### config.mk
export PLATFORM = ihp-sg13g2
export DESIGN_NAME = instruction_fetch
export DESIGN_NICKNAME = d
export VERILOG_FILES = /design/src/rtl/instruction_fetch_pkg.sv /design/src/rtl/ifetch_perf_counter.sv /design/src/rtl/instruction_fetch.sv
export SDC_FILE = /design/constraint.sdc
export NUM_CORES = 1
export LEC_CHECK = 0
export BUFFER_PORTS_ARGS = -buffer_cell sg13g2_buf_4
export CORE_ASPECT_RATIO = 0.5
export CORE_MARGIN = 18
export CORE_UTILIZATION = 54
export DETAILED_ROUTE_END_ITERATION = 8
export PLACE_DENSITY_LB_ADDON = 0.3
export SLEW_MARGIN = 20
export SYNTH_ARGS = -nofsm -noshare
export SYNTH_HDL_FRONTEND = slang
export SYNTH_HIERARCHICAL = 1
export SYNTH_SLANG_ARGS = --single-unit
### constraint.sdc
create_clock -name clk -period 7 [get_ports clk]
set_clock_uncertainty 0.05 [all_clocks]
set_input_delay 0.35 -clock clk [delete_from_list [all_inputs] [get_ports clk]]
set_output_delay 0.35 -clock clk [all_outputs]
set_load 0.02 [all_outputs]
### src/rtl/instruction_fetch_pkg.sv
// Shared fetch-stage types: FSM state encoding, reset PC and the 64-bit instruction pair.
package instruction_fetch_pkg;
   localparam int DATA_W = 32;
   localparam logic [DATA_W-1:0] RESET_PC_DEFAULT = 32'hBFC0_0000;

   typedef logic [2*DATA_W-1:0] fetch_pair_t;

   typedef enum logic [1:0] {
      S_REQ  = 2'd0,
      S_WAIT = 2'd1,
      S_DROP = 2'd2
   } fetch_state_t;
endpackage

### src/rtl/ifetch_perf_counter.sv
// Free-running fetch performance counters (instructions written, fifo_full stall cycles).
module ifetch_perf_counter
   import instruction_fetch_pkg::*;
(
   input  logic              clk,
   input  logic              rst,
   input  logic              write_en1,
   input  logic              write_en2,
   input  logic              stall,
   output logic [DATA_W-1:0] perf_fetched,
   output logic [DATA_W-1:0] perf_stall
);
   logic [1:0] fetch_inc;

   assign fetch_inc = {1'b0, write_en1} + {1'b0, write_en2};

   always_ff @(posedge clk or posedge rst) begin
      if (rst) begin
         perf_fetched <= '0;
         perf_stall   <= '0;
      end else begin
         perf_fetched <= perf_fetched + DATA_W'(fetch_inc);
         if (stall)
            perf_stall <= perf_stall + 1'b1;
      end
   end
endmodule

### src/rtl/instruction_fetch.sv
// Fetch stage: one outstanding 8-byte icache request, redirect drop, dual-slot FIFO write.
// Optional counters built when IFETCH_PERF_CNT_EN is defined; otherwise perf_* read 0.
module instruction_fetch
   import instruction_fetch_pkg::*;
#(
   parameter logic [DATA_W-1:0] RESET_PC = RESET_PC_DEFAULT
) (
   input  logic              clk,
   input  logic              rst,
   input  logic              redirect_valid,
   input  logic [DATA_W-1:0] redirect_pc,
   input  logic              fifo_full,
   output logic              icache_req_valid,
   output logic [DATA_W-1:0] icache_req_addr,
   input  logic              icache_req_ready,
   input  logic              icache_resp_valid,
   input  fetch_pair_t       icache_resp_data,
   output logic              write_en1,
   output logic              write_en2,
   output logic [DATA_W-1:0] write_data1,
   output logic [DATA_W-1:0] write_data2,
   output logic [DATA_W-1:0] write_address1,
   output logic [DATA_W-1:0] write_address2,
   output logic [DATA_W-1:0] perf_fetched,
   output logic [DATA_W-1:0] perf_stall
);
   fetch_state_t      state;
   logic [DATA_W-1:0] pc;
   logic [DATA_W-1:0] req_pc;
   logic              req_fire;

   // rst gating keeps the request low while the async reset is held
   assign icache_req_valid = !rst && (state == S_REQ) && !fifo_full && !redirect_valid;
   assign icache_req_addr  = {pc[DATA_W-1:3], 3'b000};
   assign req_fire         = icache_req_valid && icache_req_ready;

   always_ff @(posedge clk or posedge rst) begin
      if (rst) begin
         state          <= S_REQ;
         pc             <= RESET_PC;
         req_pc         <= RESET_PC;
         write_en1      <= 1'b0;
         write_en2      <= 1'b0;
         write_data1    <= '0;
         write_data2    <= '0;
         write_address1 <= '0;
         write_address2 <= '0;
      end else begin
         write_en1      <= 1'b0;
         write_en2      <= 1'b0;
         write_data1    <= '0;
         write_data2    <= '0;
         write_address1 <= '0;
         write_address2 <= '0;
         case (state)
            S_REQ: begin
               if (redirect_valid) begin
                  pc <= redirect_pc;
               end else if (req_fire) begin
                  req_pc <= pc;
                  state  <= S_WAIT;
               end
            end
            S_WAIT: begin
               if (redirect_valid) begin
                  pc    <= redirect_pc;
                  state <= icache_resp_valid ? S_REQ : S_DROP;
               end else if (icache_resp_valid) begin
                  state          <= S_REQ;
                  write_en1      <= 1'b1;
                  write_address1 <= req_pc;
                  if (!req_pc[2]) begin
                     write_data1    <= icache_resp_data[DATA_W-1:0];
                     write_en2      <= 1'b1;
                     write_data2    <= icache_resp_data[2*DATA_W-1:DATA_W];
                     write_address2 <= req_pc + 32'd4;
                     pc             <= req_pc + 32'd8;
                  end else begin
                     write_data1 <= icache_resp_data[2*DATA_W-1:DATA_W];
                     pc          <= req_pc + 32'd4;
                  end
               end
            end
            S_DROP: begin
               // the stale response is consumed even if yet another redirect arrives with it
               if (redirect_valid)
                  pc <= redirect_pc;
               if (icache_resp_valid)
                  state <= S_REQ;
            end
            default: state <= S_REQ;
         endcase
      end
   end

`ifdef IFETCH_PERF_CNT_EN
   logic stall;

   assign stall = (state == S_REQ) && fifo_full && !redirect_valid;

   ifetch_perf_counter u_perf (
      .clk          (clk),
      .rst          (rst),
      .write_en1    (write_en1),
      .write_en2    (write_en2),
      .stall        (stall),
      .perf_fetched (perf_fetched),
      .perf_stall   (perf_stall)
   );
`else
   assign perf_fetched = '0;
   assign perf_stall   = '0;
`endif
endmodule

* Word level (Yosys, flattened, before mapping)
Index checks and enable logic that the tools add are counted.
** Storage, ports and cells
- Flip-flop bits (word level) :: 196
- Output and inout bits :: 227
** Operators by class
- Equal/unequal tests :: 6
- Reductions and logical operators :: 13
- Bitwise logic cells :: 1
- Muxes and demuxes :: 33
- Add/subtract/negate cells :: 2
** Operator list (number)
- 2-to-1 mux 32 bit :: 19
- one-hot mux 32 bit (2 select lines) :: 1
- adder 32 x 3 -> 32 bit, second input constant :: 1
- adder 32 x 4 -> 32 bit, second input constant :: 1
- 2-to-1 mux 2 bit :: 5
- 2-to-1 mux 1 bit :: 7
- one-hot mux 2 bit (3 select lines) :: 1
- AND reduction 3 bit :: 2
- logical AND 1 bit :: 4
- != test 2 bit, second input constant :: 2
- zero test 1 bit :: 3
- != test 3 bit, second input constant :: 1
- equality test 2 x 1 -> 1 bit, second input constant :: 1
- equality test 2 bit, second input constant :: 1
- zero test 2 bit :: 1
- != test 2 x 1 -> 1 bit, second input constant :: 1
- AND reduction 2 bit :: 1
- nonzero test 2 bit :: 1
- OR reduction 2 bit :: 1
- NOT 1 bit :: 1

* Logic depth before layout (Yosys ltp)
Gate-level depths: netlist (run 1).
- Word-level depth :: 8
- Mapped depth :: 9
- Gate-level depth less buffers :: 6

* Worst setup path before layout (run 1)
Ideal clock, no wire load.
- Path type :: input-to-reg
- Start :: in redirect_valid
- End :: reg req_pc[11]
- Slack :: 5616 ps
- Buffers on the path :: 3
- Cell stages on the path :: 7
- Arrival :: 1211 ps
- Data required time :: 6827 ps
- Library setup time :: 123 ps
- Cell sequence :: buf_1 -> nor2_1 -> and2_1 -> nand2_1 -> buf_1 -> buf_2 -> mux2_2
** On the way
- Cells in the longest elaborated chain, start to end :: 4
** Ends and longest elaborated chain
- from (decl) :: line instruction_fetch.sv:10 : input logic redirect_valid,
- zero test 1 bit :: line instruction_fetch.sv:33 : assign icache_req_valid = !rst && (state == S_REQ) && !fifo_full && !redirect_valid;
- logical AND 1 bit :: line instruction_fetch.sv:33
- net icache_req_valid :: line instruction_fetch.sv:13 : output logic icache_req_valid,
- logical AND 1 bit :: line instruction_fetch.sv:35 : assign req_fire = icache_req_valid && icache_req_ready;
- AND reduction 3 bit (no line)
- to (signal assigned) :: line instruction_fetch.sv:60 : req_pc <= pc;
- to (decl) :: line instruction_fetch.sv:29 : logic [DATA_W-1:0] req_pc;
The timed path passes the listed nets, and every way through them passes these cells.
A chain may end at the register's enable or synchronous reset.

* Worst setup path in the final report (run 1)
- Start :: reg state[1]
- End :: reg write_address2[9]
** On the way
- Cells in the longest elaborated chain, start to end :: 2
** Ends and longest elaborated chain
- from (decl) :: line instruction_fetch.sv:27 : fetch_state_t state;
- from (signal assigned) :: line instruction_fetch.sv:67 : state <= icache_resp_valid ? S_REQ : S_DROP;
- equality test 2 x 1 -> 1 bit :: line instruction_fetch.sv:55 : case (state)
- 2-to-1 mux 32 bit :: line instruction_fetch.sv:55
- to (signal assigned) :: line instruction_fetch.sv:76 : write_address2 <= req_pc + 32'd4;
- to (decl) :: line instruction_fetch.sv:23 : output logic [DATA_W-1:0] write_address2,
No other way between the ends.

==> metrics.md, run 1 <==
| Metric | Value |
|---|---|
| Outcome | `finished with violations` |
| Failing checks | `max-fanout violations` |
| Die X | `approximately 270 um` |
| Worst vdd ir | `6.00 mV` |
| Register area share after synthesis | `0.628` |
| Row Count | `31` |
| Num CTS Buffers | `roughly 50` |
| Clock root cell | `buf_8` |
| Via-per-instance ratio | `5.67` |
| Mapped Avg Cell Area | `between 15 and 20 um^2` |
| Worst hold slack | `0.0824 ns` |
| Compound-Gate Fraction of Synth Area | `0.0749` |
| Critical path's largest stage delay | `0.26 ns` |
| Worst path top cell family by delay | `buffers and inverters` |
| Predominant post-synthesis flop cell | `dfrbpq_1` |
| GPL Wtd Cong | `roughly 0.59` |
| Clk sinks | `about 200` |
| CP cell instances | `nor2_1 > nand2_1 > inv_2 > nand2b_1 > inv_2 > buf_1 > buf_1 > buf_1 > and2_1` |
| Grt ovf | `0` |
| Yosys warning count | `3` |
| CORE AREA | `~28000 um^2` |
| Share of layout cells above drive strength 1 | `0.288` |
| Post-synthesis cell count | `slightly below 800` |
| Register bit count reported by yosys | `a little under 200` |
| Initial antenna violation count | `0` |
| Buffers on Ports | `261` |
| CP required | `7.20 ns` |
| Yosys top cell area share | `0.628` |
| Multiplexer share of the synthesized area | `0.0359` |
| Worst path buffer plus inverter count | `5` |
| Via Count | `a little over 6000` |
| Power Density | `roughly 150 nW/um^2` |
| Crit share post-route | `0.265` |
| Most common cell in the netlist | `dfrbpq_1` |
| Detail Route Antenna Nets | `0` |
| Leak Pwr | `roughly 660 nW` |
| Reg area | `between 9000 and 10000 um^2` |
| Worst-path cell with the longest stage delay | `nand2_1` |
| Largest area contributor in the netlist | `dfrbpq_1` |
| Final net count | `between 1000 and 1500` |
| Internal power | `~2.4 mW` |
| Clock share of power | `0.343` |
| Chip height | `between 150 and 200 um` |
| Total track usage | `0.106` |
| Unrepaired setup endpoints after global routing | `no` |
| Sw frac | `0.184` |
| Final Hold Fails | `0` |
| CTS clk-pin slew, worst paths | `~0.03 ns` |
| Largest net degree at the start of global routing | `17` |
| DR iter-0 viols | `approximately 430` |
| Initial Util | `0.549` |
| Final setup viols | `0` |
| P_sw | `0.544 mW` |
| Clk buf depth | `3` |
| Worst-Margin Slew | `between 0.3 and 0.4 ns` |
| Simple-Gate Fraction of Synth Area | `0.144` |
| Post-synth top cells | `dfrbpq_1, buf_1, and2_1` |
| Worst-path fanout max | `8` |
| Xor/xnor cell area share of the yosys netlist | `0.0229` |
| Vias in the first global route | `6415` |
| Fill count | `1129` |
| Critical path class | `flop to flop` |
| PostCTS Resize Cnt | `0` |
| Post-synth cell types | `30` |
| N_taps | `0` |
| Setup crit start kind | `flop` |
| Post-layout minimum cycle time | `roughly 1.9 ns` |
| Worst Hold Class | `input port to flop` |
| Most used cell, CP | `buf_1` |
| Main combinational cell family by area after synthesis | `simple AND/OR/NAND/NOR gates` |
| HPWL Detailed | `around 27000 um` |
| Setup Total Neg Slack | `0 ns` |
| Relative slew slack | `0.842` |
| Kind of end point of the critical path | `flop` |
| Antenna diode count | `0` |
| R2R Setup Slk | `a little over 5 ns` |
| Mapped Area | `between 15000 and 20000 um^2` |
| Max Freq | `540 MHz` |
| CTS tree | `built` |
| Final Slew Violations | `0` |
| Postcts setup bufs | `0` |
| Max-fanout violation count | `1` |
| Sequential share of power | `0.567` |
| Arrival @ worst endpoint | `2.05 ns` |
| Drt total wl | `roughly 34000 um` |
| # DRC | `0` |
| Max H-tree Level | `5` |
| Synth top area cells | `dfrbpq_1, buf_1, and2_1` |
| Die area | `around 42000 um^2` |
| Combinational Power Share | `0.090` |
| Io pins | `about 330` |
| WL/cell | `between 30 and 40 um` |
| Worst skew pair latency | `between 0.3 and 0.4 ns` |
| # Max-Cap Violations | `0` |
| First-pass DRT Iterations | `4` |
| Hold Buf Count CTS | `0` |
| First-pass GRT wire length | `51200 um` |
| Layout overhead on the synthesized area | `33.2%` |
| Multi-input logic area | `4230 um^2` |
worst paths after layout:
| check | startpoint | depth (start not counted) | endpoint |
|---|---|---|---|
| worst max-delay path | state[1] | 9 | write_address2[9] |
| worst min-delay path | icache_resp_data[42] | 2 | write_data2[10] |
| worst max register to register | state[1] | 9 | write_address2[9] |
| worst min register to register | req_pc[31] | 1 | write_address2[31] |
| max in group asynchronous | rst | 7 | write_address1[21] |
| min in group asynchronous | rst | 2 | write_address1[10] |
metal layers:
metal | track usage | wire length (um) | vias up
Metal3 | 0.144 | 13100 | 182
Metal4 | 0.00451 | 1160 | 0
Metal5 | 0 | 0 | -
Metal1 | - | - | 3176
Metal2 | 0.290 | 20000 | 2865
final cells by class:
type / count / share of cell area
sequential: 195 / 0.471
timing repair buffer: 344 / 0.217
multi-input combinational: 425 / 0.209
clock buffer: 49 / 0.0742
tie: 67 / 0.0240
inverter: 15 / 0.00421
clock inverter: 3 / 0.000806
power by group through the flow:
stage | Clock [mW] | Sequential, mW | Combinational [mW]
after detailed placement | 0 | 1.68 | 0.260
after CTS | 1.02 | 1.67 | 0.264
after global placement | 0 | 1.68 | 0.254
after global routing | 1.07 | 1.68 | 0.292
after floorplan | 0 | 1.66 | 0.224
final | 1.01 | 1.67 | 0.266
cells by family after synthesis:
group                  count (synthesis)
AO/OA/AOI/OAI                        122
XOR/XNOR                              24
buffers and inverters                174
flip-flops                           195
multiplexers                          30
other                                  1
AND/OR/NAND/NOR                      249
cell usage in the layout, fill, tap and decap left out:
master | synthesis | routed
and4_1 | 2 | 2
buf_16 | 1 | 16
nand2b_1 | 6 | 6
o21ai_1 | 59 | 59
buf_8 | 3 | 33
xnor2_1 | 12 | 12
dfrbpq_1 | 195 | 195
and3_1 | 8 | 8
inv_2 | 2 | 2
buf_1 | 131 | 83
xor2_1 | 12 | 12
inv_1 | 13 | 16
or4_1 | 2 | 2
nor3_1 | 4 | 4
a21o_1 | 9 | 9
nand3_1 | 12 | 12
nor4_2 | 2 | 2
nand2_1 | 28 | 28
nor2b_1 | 32 | 32
mux2_1 | 29 | 29
nor2_1 | 63 | 63
a21oi_1 | 54 | 54
nor3_2 | 1 | 1
mux2_2 | 1 | 1
and2_1 | 79 | 79
buf_4 | 9 | 261
nand3b_1 | 1 | 1
nand4_1 | 9 | 9
tielo | 1 | 67
sequential cells by signal, indices dropped and copies added (netlist names):
signal / cells
req_pc: 32
pc: 32
state: 2
write_address2: 32
write_data1: 32
write_data2: 32
write_address1: 32
write_en1: 1
per-stage QoR:
stage / setup slack (ns) / instance area (um^2) / utilization / total power [mW] / std cells
floorplan: 3.09 / 15700 / - / 1.88 / 861
global placement: 5.15 / 18700 / 0.676 / 1.94 / 1046
detailed placement: 5.00 / 18700 / 0.676 / 1.94 / 1046
CTS: 5.14 / 20300 / 0.731 / 2.96 / 1098
global route: 4.93 / 20300 / 0.731 / 3.04 / 1098
finish: 5.15 / 20300 / 0.731 / 2.95 / 1098
Note: power is estimated with default switching activity, not from simulation.
==> inputs of run 2 (changes only) <==
--- a/config.mk
+++ b/config.mk
@@ -8,7 +8,7 @@
 export BUFFER_PORTS_ARGS = -buffer_cell sg13g2_buf_4
 export CORE_ASPECT_RATIO = 0.5
 export CORE_MARGIN = 18
-export CORE_UTILIZATION = 54
+export CORE_UTILIZATION = 51
 export DETAILED_ROUTE_END_ITERATION = 8
 export PLACE_DENSITY_LB_ADDON = 0.3
 export SLEW_MARGIN = 20
==> constraint.sdc (replaced) <==
create_clock -name clk -period 1.8 [get_ports clk]
set_clock_uncertainty 0.05 [all_clocks]
set_input_delay 0.09 -clock clk [delete_from_list [all_inputs] [get_ports clk]]
set_output_delay 0.09 -clock clk [all_outputs]
set_load 0.02 [all_outputs]
==> run 2 against run 1 <==
The run still ends with max-fanout violations unresolved. Sequential share of layout area shrank 3.7 points. Sequential cell count is the same. Utilization grew 1.5 points. Register-to-register slack lost 4.9 ns. First-iteration DRC count shrank 3.7%. Total power grew to 4.0 times the previous value. Maximum frequency grew 16%. Routed wire length grew 10%. Worst setup slack lost 4.9 ns. Die area grew 4.8%. Non-clock buffer count grew 113. Largest cell class unchanged.
==> metrics.md, run 2 (synthesis results as in run 1) <==
| Metric | Value |
|---|---|
| Outcome | `finished with violations` |
| Failing checks | `max-fanout violations` |
| Vias in the first global route | `slightly above 7000` |
| Multi-input logic area | `approximately 4200 um^2` |
| Most common cell after layout, fill and taps aside | `buf_4` |
| # Max-Cap Violations | `0` |
| Worst-path cell with the longest stage delay | `nand4_1` |
| Drt total wl | `37700 um` |
| Sw frac | `0.187` |
| Row Count | `32` |
| # DRC | `0` |
| Post-layout minimum cycle time | `between 1.5 and 2 ns` |
| Detail Route Antenna Nets | `0` |
| Layout overhead on the synthesized area | `44.7%` |
| P_sw | `2.18 mW` |
| Most used cell, CP | `nand4_1` |
| Postcts setup bufs | `0` |
| Die area | `between 40000 and 50000 um^2` |
| Tot Pwr | `11.7 mW` |
| Chip height | `158 um` |
| Buffers on Ports | `approximately 260` |
| GPL Wtd Cong | `between 0.5 and 0.6` |
| Initial antenna violation count | `0` |
| Critical path's largest stage delay | `between 0.3 and 0.4 ns` |
| CTS tree | `built` |
| Sequential share of power | `0.557` |
| Worst skew pair latency | `0.37 ns` |
| First-pass DRT Iterations | `5` |
| Place WS | `about 0.26 ns` |
| Largest net degree at the start of global routing | `17` |
| Worst-path fanout max | `7` |
| Worst vdd ir | `between 15 and 20 mV` |
| Relative slew slack | `0.850` |
| Initial Util | `0.516` |
| Setup crit start kind | `flop` |
| Max H-tree Level | `5` |
| WL/cell | `31.2 um` |
| Arrival @ worst endpoint | `about 1.8 ns` |
| Internal power | `roughly 9.5 mW` |
| Final Slew Violations | `0` |
| N_taps | `0` |
| Combinational Power Share | `0.105` |
| Hold Buf Count CTS | `100` |
| Max-fanout violation count | `1` |
| Crit share post-route | `0.886` |
| CP cell instances | `nand4_1 > nor4_2 > nand4_1 > or4_1 > nand3_1` |
| DR iter-0 viols | `about 410` |
| CORE AREA | `29500 um^2` |
| Total track usage | `0.112` |
| Setup ws final | `0.206 ns` |
| Via-per-instance ratio | `5.64` |
| Via Count | `around 6800` |
| Leak Pwr | `roughly 700 nW` |
| Power Density | `530 nW/um^2` |
| Unrepaired setup endpoints after global routing | `no` |
| Fill count | `between 1000 and 1500` |
| Clock root cell | `buf_8` |
| Max Freq | `between 600 and 700 MHz` |
| Antenna diode count | `0` |
| Worst-Margin Slew | `0.376 ns` |
| Final net count | `1312` |
| Worst Hold Class | `input port to flop` |
| Share of layout cells above drive strength 1 | `0.268` |
| Final Hold Fails | `0` |
| Reg area | `9550 um^2` |
| Setup Total Neg Slack | `0 ns` |
| Critical path class | `flop to flop` |
| Grt ovf | `0` |
| Num CTS Buffers | `between 40 and 50` |
| Kind of end point of the critical path | `flop` |
| Most frequent cells in the layout | `buf_4, dfrbpq_1, dlygate4sd3_1` |
| Worst path top cell family by delay | `simple AND/OR/NAND/NOR gates` |
| Worst path buffer plus inverter count | `0` |
| Clock share of power | `0.339` |
| Io pins | `329` |
| CP required | `a little under 2 ns` |
| Die X | `~280 um` |
| First-pass GRT wire length | `56500 um` |
| Clk sinks | `approximately 200` |
| PostCTS Resize Cnt | `0` |
| CTS clk-pin slew, worst paths | `around 0.030 ns` |
| Final setup viols | `0` |
| HPWL Detailed | `around 28000 um` |
| Clk buf depth | `3` |
[run 2: layout make-up]
| cell class | instances | share of cell area |
|---|---|---|
| tie cells | 67 | 0.0221 |
| clock buffers | 49 | 0.0683 |
| inverters | 15 | 0.00412 |
| multi-input cells | 425 | 0.192 |
| repair buffers | 457 | 0.279 |
| clock inverters | 3 | 0.000742 |
| flip-flops and latches | 195 | 0.434 |
[run 2: routing by layer]
layer / track usage / wire length (um) / vias to the layer above
Metal1: - / - / 3403
Metal2: 0.307 / 21900 / 3220
Metal3: 0.152 / 14100 / 204
Metal4: 0.00899 / 1690 / 2
Metal5: 0 / 36 / -
[run 2: power groups by stage]
stage	Clock (mW)	Sequential, mW	Combinational (mW)
after detailed placement	0	6.53	1.04
after global routing	4.18	6.53	1.33
after CTS	3.98	6.49	1.20
after floorplan	0	6.39	0.871
final	3.95	6.49	1.22
after global placement	0	6.53	1.02
[run 2: stage by stage]
stage / cell area, um^2 / std cells / hold slack [ns] / util
finish: 22000 / 1211 / 0.0170 / 0.746
global placement: 18900 / 1059 / 0.189 / 0.639
detailed placement: 18900 / 1059 / 0.195 / 0.639
CTS: 22000 / 1211 / 0.00222 / 0.746
global route: 22000 / 1211 / 0.0591 / 0.746
floorplan: 15700 / 861 / 0.0927 / -
[run 2: path summary, 6_finish.rpt]
check | from | slack, ns | cells after the start | endpoint
worst max-delay path | req_pc[12] | 0.21 | 5 | pc[31]
worst min register to register | req_pc[1] | 0.25 | 1 | write_address1[1]
worst min-delay path | redirect_pc[31] | 0.02 | 4 | pc[31]
min in group asynchronous | rst | 0.39 | 4 | req_pc[23]
worst max register to register | req_pc[12] | 0.21 | 5 | pc[31]
max in group asynchronous | rst | 0.78 | 6 | pc[8]
[run 2: worst reg2reg max path: stages (launching register included)]
cell	delay, ns
dfrbpq_1	0.25
nand4_1	0.37
nor4_2	0.27
nand4_1	0.26
or4_1	0.22
nand3_1	0.05
